$ cat src/rtl/spi_slave_responder.sv
// rtl/spi_slave_responder.sv - SPI mode-3 slave with RX/TX byte FIFOs and sticky status
module spi_slave_responder #(
    parameter int         RX_DEPTH  = 16,
    parameter int         TX_DEPTH  = 16,
    parameter logic [7:0] FILL_BYTE = 8'hFF
) (
    input  logic       clk,
    input  logic       reset,
    input  logic       spi_clk,
    input  logic       spi_csn,
    input  logic       spi_mosi,
    output logic       spi_miso,
    output logic       spi_miso_oe,
    output logic [7:0] rx_data,
    output logic       rx_valid,
    input  logic       rx_ready,
    input  logic [7:0] tx_data,
    input  logic       tx_valid,
    output logic       tx_ready,
    output logic       cs_active,
    output logic [7:0] byte_count,
    output logic       rx_overrun,
    output logic       tx_underrun,
    input  logic       status_clr
);

    localparam int RX_AW = $clog2(RX_DEPTH);
    localparam int TX_AW = $clog2(TX_DEPTH);

    typedef enum logic [1:0] {IDLE, ACTIVE, WAIT_DESEL} state_t;

    state_t state, state_next;

    logic sclk_s1, sclk_s2, sclk_s3;
    logic csn_s1, csn_s2, csn_s3;
    logic mosi_s1, mosi_s2;

    logic sclk_fall, sclk_rise, csn_fall, csn_rise;
    logic start, bit_fall, bit_rise;
    logic tx_load, tx_pop, underrun_set, rx_push;

    logic [2:0] bit_cnt;
    logic [7:0] tx_shift;
    logic [6:0] rx_shift;
    logic [7:0] rx_byte;

    logic [7:0]       rx_mem [RX_DEPTH];
    logic [RX_AW-1:0] rx_wr_ptr, rx_rd_ptr;
    logic [RX_AW:0]   rx_count;
    logic             rx_full, rx_empty, rx_pop, rx_wr, overrun_set;

    logic [7:0]       tx_mem [TX_DEPTH];
    logic [TX_AW-1:0] tx_wr_ptr, tx_rd_ptr;
    logic [TX_AW:0]   tx_count;
    logic             tx_full, tx_empty, tx_wr;

    // Pin synchronizers; left unreset so they always track the real pin levels
    always_ff @(posedge clk) begin
        sclk_s1 <= spi_clk;
        sclk_s2 <= sclk_s1;
        sclk_s3 <= sclk_s2;
        csn_s1  <= spi_csn;
        csn_s2  <= csn_s1;
        csn_s3  <= csn_s2;
        mosi_s1 <= spi_mosi;
        mosi_s2 <= mosi_s1;
    end

    assign sclk_fall = sclk_s3 & ~sclk_s2;
    assign sclk_rise = ~sclk_s3 & sclk_s2;
    assign csn_fall  = csn_s3 & ~csn_s2;
    assign csn_rise  = ~csn_s3 & csn_s2;

    // State register
    always_ff @(posedge clk) begin
        if (reset) state <= WAIT_DESEL;
        else       state <= state_next;
    end

    // Next-state and per-cycle bit strobes; deselect beats any same-cycle sclk edge
    always_comb begin
        state_next = state;
        start      = 1'b0;
        bit_fall   = 1'b0;
        bit_rise   = 1'b0;
        case (state)
            IDLE: begin
                if (csn_fall) begin
                    state_next = ACTIVE;
                    start      = 1'b1;
                end
            end
            ACTIVE: begin
                if (csn_rise) begin
                    state_next = IDLE;
                end else begin
                    bit_fall = sclk_fall;
                    bit_rise = sclk_rise;
                end
            end
            WAIT_DESEL: begin
                if (csn_s2) state_next = IDLE;
            end
            default: state_next = WAIT_DESEL;
        endcase
    end

    assign tx_load      = bit_fall && (bit_cnt == 3'd0);
    assign tx_pop       = tx_load && !tx_empty;
    assign underrun_set = tx_load && tx_empty;
    assign rx_push      = bit_rise && (bit_cnt == 3'd7);
    assign rx_byte      = {rx_shift, mosi_s2};

    // Bit/byte counters and the two shift registers
    always_ff @(posedge clk) begin
        if (reset) begin
            bit_cnt    <= 3'd0;
            byte_count <= 8'd0;
            tx_shift   <= 8'd0;
            rx_shift   <= 7'd0;
        end else if (start) begin
            bit_cnt    <= 3'd0;
            byte_count <= 8'd0;
        end else begin
            if (tx_load)
                tx_shift <= tx_empty ? FILL_BYTE : tx_mem[tx_rd_ptr];
            else if (bit_fall)
                tx_shift <= {tx_shift[6:0], 1'b0};
            if (bit_rise) begin
                rx_shift <= {rx_shift[5:0], mosi_s2};
                bit_cnt  <= bit_cnt + 3'd1;
            end
            if (rx_push && byte_count != 8'hFF)
                byte_count <= byte_count + 8'd1;
        end
    end

    assign rx_full     = (rx_count == (RX_AW+1)'(RX_DEPTH));
    assign rx_empty    = (rx_count == '0);
    assign rx_valid    = !rx_empty;
    assign rx_data     = rx_mem[rx_rd_ptr];
    assign rx_pop      = rx_valid && rx_ready;
    assign rx_wr       = rx_push && (!rx_full || rx_pop);
    assign overrun_set = rx_push && rx_full && !rx_pop;

    // RX FIFO storage
    always_ff @(posedge clk) begin
        if (rx_wr) rx_mem[rx_wr_ptr] <= rx_byte;
    end

    // RX FIFO pointers and occupancy
    always_ff @(posedge clk) begin
        if (reset) begin
            rx_wr_ptr <= '0;
            rx_rd_ptr <= '0;
            rx_count  <= '0;
        end else begin
            if (rx_wr)  rx_wr_ptr <= rx_wr_ptr + 1'b1;
            if (rx_pop) rx_rd_ptr <= rx_rd_ptr + 1'b1;
            if (rx_wr && !rx_pop)      rx_count <= rx_count + 1'b1;
            else if (!rx_wr && rx_pop) rx_count <= rx_count - 1'b1;
        end
    end

    assign tx_full  = (tx_count == (TX_AW+1)'(TX_DEPTH));
    assign tx_empty = (tx_count == '0);
    assign tx_ready = !tx_full;
    assign tx_wr    = tx_valid && tx_ready;

    // TX FIFO storage
    always_ff @(posedge clk) begin
        if (tx_wr) tx_mem[tx_wr_ptr] <= tx_data;
    end

    // TX FIFO pointers and occupancy
    always_ff @(posedge clk) begin
        if (reset) begin
            tx_wr_ptr <= '0;
            tx_rd_ptr <= '0;
            tx_count  <= '0;
        end else begin
            if (tx_wr)  tx_wr_ptr <= tx_wr_ptr + 1'b1;
            if (tx_pop) tx_rd_ptr <= tx_rd_ptr + 1'b1;
            if (tx_wr && !tx_pop)      tx_count <= tx_count + 1'b1;
            else if (!tx_wr && tx_pop) tx_count <= tx_count - 1'b1;
        end
    end

    // Sticky error flags; a new event outranks a clear in the same cycle
    always_ff @(posedge clk) begin
        if (reset) begin
            rx_overrun  <= 1'b0;
            tx_underrun <= 1'b0;
        end else begin
            if (overrun_set)     rx_overrun <= 1'b1;
            else if (status_clr) rx_overrun <= 1'b0;
            if (underrun_set)    tx_underrun <= 1'b1;
            else if (status_clr) tx_underrun <= 1'b0;
        end
    end

    assign cs_active   = (state == ACTIVE);
    assign spi_miso_oe = cs_active;
    assign spi_miso    = cs_active ? tx_shift[7] : 1'b1;

endmodule

$ cat config.mk
export PLATFORM = asap7
export DESIGN_NAME = spi_slave_responder
export DESIGN_NICKNAME = d
export VERILOG_FILES = /design/src/rtl/spi_slave_responder.sv
export SDC_FILE = /design/constraint.sdc
export NUM_CORES = 1
export LEC_CHECK = 0
export BUFFER_PORTS_ARGS = -buffer_cell BUFx4_ASAP7_75t_R
export CAP_MARGIN = 20
export CORE_MARGIN = 3
export CORE_UTILIZATION = 57
export CORNER = WC
export CTS_CLUSTER_SIZE = 25
export DETAILED_ROUTE_END_ITERATION = 16
export PLACE_DENSITY = 0.76
export SYNTH_ARGS = -nofsm -noshare
export SYNTH_HDL_FRONTEND = slang
export SYNTH_SLANG_ARGS = --single-unit
$ cat constraint.sdc
# times in ps, capacitances in fF
create_clock -name clk -period 560 [get_ports clk]
set_clock_uncertainty 5 [all_clocks]
set_input_delay 112 -clock clk [delete_from_list [all_inputs] [get_ports clk]]
set_output_delay 112 -clock clk [all_outputs]
set_load 0.5 [all_outputs]
* After elaboration in Yosys (flattened, before gate mapping) *
Memory sizes are Yosys's and may differ from the RTL's. A register that Yosys moved wholly into a read port is not among the register bits.
Cells that the tools add are included.

cells by class
  div/mod/pow operators = 0
  shift-type cells = 0
  reductions and logical operators = 36
  multiplexer cells = 29
  bitwise operators = 9
  multiply operators = 0
  add/subtract/negate cells = 10
  magnitude comparators = 0
  equal/unequal tests = 9

operator list
  kind                   number
  $mux W8                3
  $mux W5                4
  $add A4 B1 Y4 const B  4
  $mux W4                4
  $logic_and A1 B1 Y1    14
  $mux W1                14
  $add A5 B1 Y5 const B  2
  $eq A5 B5 Y1 const B   2
  $logic_not A5 Y1       2
  $reduce_bool A2 Y1     5
  $sub A5 B1 Y5 const B  2
  $add A8 B1 Y8 const B  1
  $logic_not A1 Y1       8
  $ne A8 B8 Y1 const B   1
  $mux W2                3
  $pmux W2 S3            1
  $not A1 Y1             5
  $and A1 B1 Y1          4
  $ne A2 B2 Y1 const B   2
  $reduce_and A2 Y1      2
  $add A3 B1 Y3 const B  1
  $eq A3 B3 Y1 const B   1
  $logic_not A3 Y1       1
  $reduce_and A3 Y1      1
  6 further kinds        6

storage, ports and cells
  word-level logic and storage cells = 116
  memories kept = 2
  register bits after elaboration = 64
  output and inout port bits = 23
  bits of input ports = 16
  bits in latches = 0
  memory bits (writable) = 256
  bits in read-only memories = 0

memories
  name    words  width  read ports  clocked after Yosys merged registers in  wr ports  line  RTL
  rx_mem  16     8      1           1                                        1         47    logic [7:0] rx_mem [RX_DEPTH];
  tx_mem  16     8      1           1                                        1         52    logic [7:0] tx_mem [TX_DEPTH];

* Longest topological paths before layout *
Gate-level depths: netlist of run 1.

  depth after elaboration = 10
  gate-level depth with buffers = 11
  mapped depth without buffers = 9

* Least setup slack after synthesis of run 1 *
No wires, ideal clock.

  path type = reg2reg
  start = register tx_count[0]
  end = register tx_count[3]
  stages on the path, launching flop included = 12
  library setup time = 28.1 ps
  arrival time = 550.0 ps
  data required time = 526.9 ps
  path slack = -23.1 ps
  buffers on the path = 2
  clock period less this slack = 583.1 ps
  cells stage by stage = DFFHQNx1 > AND4x1 > BUFx6f > AO21x1 > AO31x2 > BUFx4f > MAJx2 > FAx1 > AND5x1 > AO22x1 > XNOR2x2 > AND2x2

on the way
  cells in the longest elaborated chain, start to end = 6
  elaborated cells between the ends (all ways) = 15
  classes of those cells = add/sub (2); eq/ne (1); mux (2); reduce/logical (10)

ends and longest elaborated chain
  item                                                   line  RTL
  from (decl)                                            54    logic [TX_AW:0] tx_count;
  from (signal assigned)                                 184   if (tx_wr && !tx_pop) tx_count <= tx_count + 1'b1;
  from (signal assigned)                                 185   else if (!tx_wr && tx_pop) tx_count <= tx_count - 1'b1;
  branches (longest 6 deep; another with $sub A5 B1 Y5)  n/a

Parallel ways; which one is timed is not known. The select of a mux whose other input is x is not followed.
A chain may end at the register's enable or synchronous reset.

==> results_dict.tcl, run 1 <==
set metrics [dict create \
    fin_crit_sh_pct 120 \
    dieHeight_um 26.0 \
    p_per_area_nw_per_um2 6010 \
    clkPwrFrac_pct 29.7 \
    start_util_pct 58.0 \
    synth_fp_nets 1824 \
    critPathLaunchType "register" \
    cts-root-buf "BUFx4" \
    clockBufferDepth 3 \
    cts_tree "done" \
    route.m3.wl_um 2130 \
    overflow 0 \
    power.internal_mw 1.07 \
    fmax_mhz 1480 \
    firstDrtPassIters 4 \
    synthFlopType "DFFHQNx1" \
    p_leak_nw 3260 \
    wl_m2_um 1650 \
    setup-violations-final 8 \
    numPortBuffers 38 \
    synth_seq_cells 328 \
    layout-drive-gt1-share_pct 30.8 \
    avgRoutedWirePerCell_um 2.14 \
    relSlewSlack_pct 37.0 \
    num_vias 14752 \
    place_congestion 0.552 \
    finalHoldViolCount 0 \
    reg2reg_slack_ps 34 \
    reg2reg_depth 9 \
    wirelength_um 4260 \
    synth_seq_area_share_pct 41.9 \
    grt_usage_pct 7.41 \
    syn-cell-area_sq_um 229 \
    final_common_cell "DFFHQNx1" \
    dpl_cell_area_sq_um 229 \
    drc 0 \
    area_delta_synth_final_pct 5.95 \
    top_layer "M5" \
    antenna_cells 0 \
    crit_required_ps 443 \
    min_path_type "in2reg" \
    path_cells "BUFx12f, BUFx12f, NAND2x1, OA211x2, OR3x1, AND3x1, AO21x1, BUFx4" \
    end_kind "output pin" \
    rows 73 \
    arrival_ps 557 \
    r2r_start "rx_count[0]" \
    drt-vias-per-instance 7.41 \
    cp_slowest_stage_delay_ps 101 \
    design_area_sq_um 242 \
    rsz0062_at_grt "yes" \
    crit_slowest_cell "DFFHQNx3" \
    swShare_pct 25.9 \
    wl_m4_um 370 \
    violations "negative setup slack" \
    fillCellCount 1985 \
    syn_inst 1805 \
    htree_levels 2 \
    endpoint "rx_data[4]" \
    avgSynthCellArea_sq_um 0.127 \
    layout.nets 1835 \
    seqPwrFrac_pct 44.5 \
    critPathKind "reg2out" \
    worstMarginPinSlew_ps 202 \
    grt_pass1_vias 13291 \
    crit_fanout 14 \
    seq_area_sq_um 95.7 \
    core_area_sq_um 394 \
    io_pins 39 \
    comb_power_share_pct 25.9 \
    final_util_pct 61.5 \
    final_cell_mix "DFFHQNx1, NAND2x1, INVx1" \
    grt_max_degree 38 \
    insertion_delay_ps 148 \
    maxSlewViolCount 0 \
    r2r_end "rx_count[3]" \
    numClockSinks 328 \
    numCtsBuffers 41 \
    clkTransAtPathRegs_ps 23 \
    path_common_cell "BUFx12f" \
    setup_ws_ps -114 \
    synth-async-reset-ratio_pct 0 \
    switchingPower_mw 0.377 \
    multi_input_area_sq_um 111 \
    grt_pass1_wl_um 6690 \
    yosys_warnings 1 \
    ir_worst_vdd_mv 2.55 \
    status "complete, but fails checks" \
    ys_types 44 \
    dr.first_iter.drc_count 358 \
    dp_hpwl_um 2830 \
    die_w_um 26.0 \
    ant_nets 0 \
    tns_ps -878 \
    dieArea_sq_um 677 \
    cap_violations 0 \
    fin_crit_ps 674 \
]
logic make-up (layout without fill, tap and decap cells):
logic type | count (synthesis) | in the layout | synth area share (%)
adders and majority gates | 5 | 5 | 0.383
AOI/OAI and AO/OA | 487 | 487 | 22.4
DFF | 328 | 328 | 41.9
xor gates and xnor gates | 15 | 15 | 1.06
buffers and inverters | 341 | 381 | 9.46
and+or+nand+nor | 629 | 629 | 24.9
state kept, by name, indices dropped and copies added, names as in the netlist, named ones only:
register	cells
rx_mem	128
tx_mem	128
byte_count	8
tx_shift	8
rx_shift	7
rx_count	5
tx_count	5
rx_rd_ptr	4
rx_wr_ptr	4
tx_rd_ptr	4
tx_wr_ptr	4
bit_cnt	3
state	2
csn_s1	1
csn_s2	1
csn_s3	1
mosi_s1	1
mosi_s2	1
rx_overrun	1
sclk_s1	1
sclk_s2	1
sclk_s3	1
tx_underrun	1
cells in the mapped netlist (2+ instances only):
cell type | instances | area share [%]
OA211x2 | 131 | 6.7
OR4x2 | 2 | 0.10
AO21x1 | 168 | 6.4
MAJx2 | 2 | 0.11
AND3x2 | 2 | 0.089
OAI22x1 | 3 | 0.19
OR4x1 | 9 | 0.40
BUFx2 | 109 | 3.5
AND3x1 | 48 | 1.8
AND5x2 | 4 | 0.51
OR2x2 | 13 | 0.50
BUFx3 | 31 | 1.2
AND3x4 | 2 | 0.18
BUFx4f | 2 | 0.10
AO22x1 | 2 | 0.11
AND2x2 | 92 | 3.5
INVx1 | 179 | 3.4
AND5x1 | 2 | 0.10
XOR2x2 | 3 | 0.21
NAND2x1 | 225 | 8.6
NOR2x1 | 135 | 5.2
OA21x2 | 91 | 4.1
AOI211x1 | 2 | 0.15
BUFx6f | 17 | 1.1
OAI21x1 | 20 | 1.0
FAx1 | 3 | 0.27
XNOR2x2 | 11 | 0.77
AND4x1 | 14 | 0.63
OR3x1 | 76 | 2.9
DFFHQNx1 | 328 | 42
AOI21x1 | 66 | 3.4
area by class of cell:
cell class	instances	area share [%]
tap	146	1.76
clock inverter	2	0.0783
clock buffer	70	3.95
inverter	180	3.28
sequential	328	39.5
timing repair buffer	129	5.41
multi-input combinational	1136	46.0
power by group through the flow:
stage / clock (mW) / combinational [mW] / sequential, mW
2_1_floorplan: 0 / 0.280 / 0.662
3_3_place_gp: 0 / 0.334 / 0.666
3_5_place_dp: 0 / 0.336 / 0.666
4_1_cts: 0.436 / 0.370 / 0.648
5_1_grt: 0.454 / 0.393 / 0.649
6_report: 0.432 / 0.376 / 0.647
repair_timing:
action                                  in CTS  in global routing
setup buffers                                2                  8
endpoints found under the setup margin       8                 10
hold buffers                                 7                  1
pin swaps                                    3                  3
cloned                                       4                  0
endpoints found under the hold margin        7                  2
resized for setup                           23                  2
per-layer routing:
layer	vias to the layer above	GRT usage (%)
M1	5954	-
M2	7996	17.1
M3	706	15.4
M4	96	1.64
M5	0	1.60
M6	0	0
M7	-	0
worst min-delay path by stage:
| stage | depth (start not counted) | startpoint | to | slack [ps] |
|---|---|---|---|---|
| finish | 3 | reset | tx_count[4] | 16 |
| CTS | 3 | status_clr | rx_overrun | 0.6 |
| detailed placement | 1 | mosi_s1 | mosi_s2 | 59 |
| global route | 3 | reset | tx_count[4] | 5 |
| floorplan | 1 | csn_s1 | csn_s2 | 58 |
| global placement | 1 | csn_s1 | csn_s2 | 58 |
metrics by stage:
stage / hold WS (ps) / std cells / total power [mW] / setup WS, ps
finish: 16.2 / 1991 / 1.45 / -114
global route: 5.06 / 1991 / 1.50 / -137
CTS: 0.638 / 1982 / 1.45 / -116
detailed placement: 58.6 / 1897 / 1.00 / 4.43
global placement: 57.6 / 1897 / 1.00 / 12.0
floorplan: 57.6 / 1805 / 0.942 / -8.46
critical path: cells and delay by family (launching register included):
kind,cells,cell delay [ps]
buf+inv,3,117
flops,1,101
simple gates,3,95
compound gates,2,89
(Power assumes the default switching activity.)
==> run 2, diff against run 1 <==
--- a/config.mk
+++ b/config.mk
@@ -6,13 +6,12 @@
 export NUM_CORES = 1
 export LEC_CHECK = 0
 export BUFFER_PORTS_ARGS = -buffer_cell BUFx4_ASAP7_75t_R
-export CAP_MARGIN = 20
 export CORE_MARGIN = 3
-export CORE_UTILIZATION = 57
+export CORE_UTILIZATION = 40
 export CORNER = WC
 export CTS_CLUSTER_SIZE = 25
 export DETAILED_ROUTE_END_ITERATION = 16
-export PLACE_DENSITY = 0.76
+export PLACE_DENSITY = 0.54
 export SYNTH_ARGS = -nofsm -noshare
 export SYNTH_HDL_FRONTEND = slang
 export SYNTH_SLANG_ARGS = --single-unit
==> constraint.sdc (replaced) <==
# times in ps, capacitances in fF
create_clock -name clk -period 870 [get_ports clk]
set_clock_uncertainty 5 [all_clocks]
set_input_delay 174 -clock clk [delete_from_list [all_inputs] [get_ports clk]]
set_output_delay 174 -clock clk [all_outputs]
set_load 0.5 [all_outputs]
==> results_dict.tcl, run 2 (same netlist as run 1, synthesis figures left out) <==
set metrics [dict create \
    final_cells 1910 \
    fmax_mhz 1220 \
    min_path_type "in2reg" \
    overflow 0 \
    clkTransAtPathRegs_ps 23 \
    wl_m4_um 200 \
    cts_setup_buffers 0 \
    maxSlewViolCount 0 \
    numPortBuffers 38 \
    core_area_sq_um 561 \
    ir_worst_vdd_mv 1.48 \
    grt_pass1_wl_um 6990 \
    io_pins 39 \
    area_delta_synth_final_pct 2.63 \
    crit_required_ps 691 \
    top_layer "M5" \
    seqPwrFrac_pct 45.7 \
    start_util_pct 40.8 \
    fin_crit_ps 822 \
    route.m3.wl_um 2230 \
    arrival_ps 643 \
    clockBufferDepth 3 \
    final_cell_mix "DFFHQNx1, NAND2x1, INVx1" \
    cap_violations 0 \
    numCtsBuffers 21 \
    dieHeight_um 29.9 \
    r2r_start "tx_count[0]" \
    fin_crit_sh_pct 94.5 \
    crit_family "flip-flops" \
    dp_cells 1872 \
    firstDrtPassIters 4 \
    status "completed" \
    avgRoutedWirePerCell_um 2.39 \
    finalHoldViolCount 0 \
    drc 0 \
    layout-drive-gt1-share_pct 26.3 \
    crit_fanout 36 \
    reg.largest.list "rx_mem (128), tx_mem (128)" \
    drt-vias-per-instance 7.44 \
    cp_slowest_stage_delay_ps 154 \
    grt_max_degree 49 \
    swShare_pct 25.4 \
    cts_resized 0 \
    dr.first_iter.drc_count 266 \
    p_per_area_nw_per_um2 3940 \
    ant_nets 0 \
    critPathKind "reg2out" \
    power.internal_mw 0.687 \
    final_common_cell "DFFHQNx1" \
    layout.nets 1740 \
    end_kind "output pin" \
    p_leak_nw 3070 \
    insertion_delay_ps 134 \
    crit_slowest_cell "DFFHQNx3" \
    antenna_cells 0 \
    clkPwrFrac_pct 32.4 \
    wl_m2_um 2030 \
    grt_usage_pct 5.99 \
    numClockSinks 328 \
    worstMarginPinSlew_ps 257 \
    cts-hold-fix-buffers 0 \
    min-delay-start "spi_csn" \
    setup-violations-final 0 \
    cts-root-buf "BUFx8" \
    cts_tree "done" \
    tns_ps 0 \
    dieArea_sq_um 894 \
    path_cells "BUFx3, NAND2x1, OA211x2, OR3x1, OA21x2, AO21x1, BUFx4" \
    grt_pass1_vias 12545 \
    num_vias 14206 \
    path_buf_inv 2 \
    fillCellCount 2704 \
    rsz0062_at_grt "no" \
    critPathLaunchType "register" \
    comb_power_share_pct 22.0 \
    htree_levels 1 \
    die_w_um 29.9 \
    wirelength_um 4560 \
    place_congestion 0.540 \
    rows 87 \
    relSlewSlack_pct 19.5 \
    dp_hpwl_um 2980 \
    switchingPower_mw 0.235 \
]
[run 2: per-stage QoR]
stage | cell area, sq um | setup WS (ps) | total power [mW] | util (%) | hold WS [ps]
5_1_grt | 235 | 22.5 | 0.953 | 41.8 | 42.1
3_3_place_gp | 225 | 192 | 0.636 | 40.2 | 59.5
6_report | 235 | 48.2 | 0.925 | 41.8 | 51.4
4_1_cts | 235 | 45.1 | 0.932 | 41.8 | 44.2
3_5_place_dp | 225 | 189 | 0.637 | 40.2 | 58.7
2_1_floorplan | 229 | 276 | 0.607 | - | 57.6
[run 2: worst paths after layout]
check / end / slack, ps / depth (start not counted)
setup / recovery: rx_data[4] / 48 / 7
hold / removal: csn_s1 / 51 / 1
setup reg to reg: tx_count[3] / 244 / 9
hold reg to reg: mosi_s2 / 59 / 1
[run 2: layout make-up]
class                           count  area, sq um  share of cell area [%]
Clock buffer                       37         9.24                    3.94
Clock inverter                      1        0.146                  0.0622
Inverter                          180         7.92                    3.38
Multi-Input combinational cell   1136          111                    47.4
Sequential cell                   328         95.7                    40.8
Tap cell                          174         5.07                    2.16
Timing Repair Buffer               54         5.15                    2.19
[run 2: worst reg2reg max path, stage delays in order (launching register included)]
cell and delay (ps):
DFFHQNx1 111, AND4x1 99, AO21x1 77, AO31x2 81
MAJx2 48, FAx1 33, AND5x1 43, AO22x1 40
XNOR2x2 44, AND2x2 28
[run 2: routing by layer]
metal / up-vias / global-route usage, %
M7: - / 0
M6: 0 / 0
M5: 0 / 0.836
M4: 77 / 0.902
M3: 446 / 12.4
M2: 7933 / 14.6
M1: 5750 / -
[run 2: power by group through the flow]
stage / clock, mW / combinational [mW] / sequential [mW]
after floorplan: 0 / 0.181 / 0.426
after global placement: 0 / 0.203 / 0.434
after detailed placement: 0 / 0.203 / 0.434
after CTS: 0.305 / 0.204 / 0.422
after global routing: 0.315 / 0.214 / 0.424
final: 0.299 / 0.203 / 0.422
==> run 3, diff against run 2 <==
--- a/config.mk
+++ b/config.mk
@@ -5,7 +5,7 @@
 export SDC_FILE = /design/constraint.sdc
 export NUM_CORES = 1
 export LEC_CHECK = 0
-export BUFFER_PORTS_ARGS = -buffer_cell BUFx4_ASAP7_75t_R
+export BUFFER_PORTS_ARGS = -buffer_cell BUFx2_ASAP7_75t_R
 export CORE_MARGIN = 3
 export CORE_UTILIZATION = 40
 export CORNER = WC
==> results_dict.tcl, run 3 (same netlist as run 1, synthesis figures left out) <==
set metrics [dict create \
    status "completed" \
    wl_m4_um 264 \
    setup_ws_ps 51.0 \
    layout-drive-gt1-share_pct 26.3 \
    cts-hold-fix-buffers 0 \
    ant_nets 0 \
    cts-root-buf "BUFx8" \
    grt_max_degree 72 \
    arrival_ps 640 \
    clockBufferDepth 3 \
    reg.largest.list "rx_mem (128), tx_mem (128)" \
    top_layer "M5" \
    min_path_type "in2reg" \
    die_w_um 29.9 \
    path_buf_inv 2 \
    numPortBuffers 38 \
    worstMarginPinSlew_ps 251 \
    firstDrtPassIters 4 \
    place_ws_ps 194 \
    area_delta_synth_final_pct 2.01 \
    clkTransAtPathRegs_ps 25 \
    cts_setup_buffers 0 \
    dp_cells 1872 \
    antenna_cells 0 \
    critPathKind "reg2out" \
    numClockSinks 328 \
    dieHeight_um 29.9 \
    fillCellCount 2687 \
    drt-vias-per-instance 7.48 \
    p_leak_nw 3020 \
    crit_fanout 40 \
    avgRoutedWirePerCell_um 2.38 \
    cts_tree "done" \
    crit_required_ps 691 \
    rows 87 \
    fin_crit_sh_pct 94.1 \
    crit_family "flip-flops" \
    dr.first_iter.drc_count 418 \
    seq_area_sq_um 95.7 \
    final_cells 1910 \
    reg2reg_slack_ps 236 \
    relSlewSlack_pct 21.5 \
    path_cells "BUFx5, NAND2x1, OA211x2, OR3x1, AND3x1, AO21x1, BUFx2" \
    crit_slowest_cell "DFFHQNx3" \
    grt_usage_pct 5.89 \
    rsz0062_at_grt "no" \
    critPathLaunchType "register" \
    tns_ps 0 \
    io_pins 39 \
    cp_slowest_stage_delay_ps 163 \
    fmax_mhz 1220 \
    insertion_delay_ps 134 \
    cap_violations 0 \
    num_vias 14281 \
    core_area_sq_um 561 \
    maxSlewViolCount 0 \
    overflow 0 \
    dieArea_sq_um 894 \
    drc 0 \
    final_common_cell "DFFHQNx1" \
    ir_worst_vdd_mv 1.61 \
    wl_m2_um 2040 \
    finalHoldViolCount 0 \
    layout.nets 1740 \
    cts_resized 0 \
    dp_hpwl_um 2970 \
    final_cell_mix "DFFHQNx1, NAND2x1, INVx1" \
    wirelength_um 4560 \
    multi_input_area_sq_um 111 \
    start_util_pct 40.8 \
    p_per_area_nw_per_um2 3870 \
    grt_pass1_vias 12528 \
    place_congestion 0.540 \
    htree_levels 1 \
    end_kind "output pin" \
    route.m3.wl_um 2160 \
    fin_crit_ps 819 \
    grt_pass1_wl_um 6880 \
    numCtsBuffers 21 \
    setup-violations-final 0 \
]
[run 3: per-stage QoR]
stage	hold slack (ps)	cell area [sq um]	power (mW)	utilization (%)
after detailed placement	58.4	224	0.632	40.0
after floorplan	57.6	229	0.607	-
after global routing	32.5	233	0.930	41.6
after CTS	34.4	233	0.908	41.6
final	39.5	233	0.902	41.6
after global placement	59.5	224	0.631	40.0
[run 3: metal layers]
metal | vias up | track usage [%]
M1 | 5749 | -
M2 | 7946 | 14.5
M3 | 510 | 11.9
M4 | 76 | 1.07
M5 | 0 | 0.819
M6 | 0 | 0
M7 | - | 0
[run 3: area by class of cell]
| cell class | instances | area share [%] |
|---|---|---|
| flip-flops and latches | 328 | 41.1 |
| well taps | 174 | 2.18 |
| clock inverters | 6 | 0.457 |
| clock buffers | 32 | 3.43 |
| multi-input cells | 1136 | 47.7 |
| inverters | 180 | 3.40 |
| repair buffers | 54 | 1.75 |
[run 3: path summary, 6_finish.rpt]
check / start / to / cells after the start
setup / recovery: register / rx_data[2] / 7
hold reg to reg: csn_s1 / csn_s2 / 1
setup reg to reg: tx_count[0] / tx_count[3] / 9
hold / removal: spi_clk / sclk_s1 / 1
[run 3: power breakdown]
| group | switching [mW] | internal, mW | total, mW |
|---|---|---|---|
| sequential | 0.0260 | 0.396 | 0.423 |
| clock | 0.129 | 0.153 | 0.282 |
| combinational | 0.0829 | 0.112 | 0.197 |
| total | 0.238 | 0.661 | 0.902 |
[run 3: worst reg2reg max path, stage by stage (launching register included)]
cell      delay (ps)
DFFHQNx1         111
AND4x1            99
AO21x1            78
AO31x2            81
MAJx2             48
FAx1              33
AND5x1            43
AO22x1            40
XNOR2x2           44
AND2x2            28
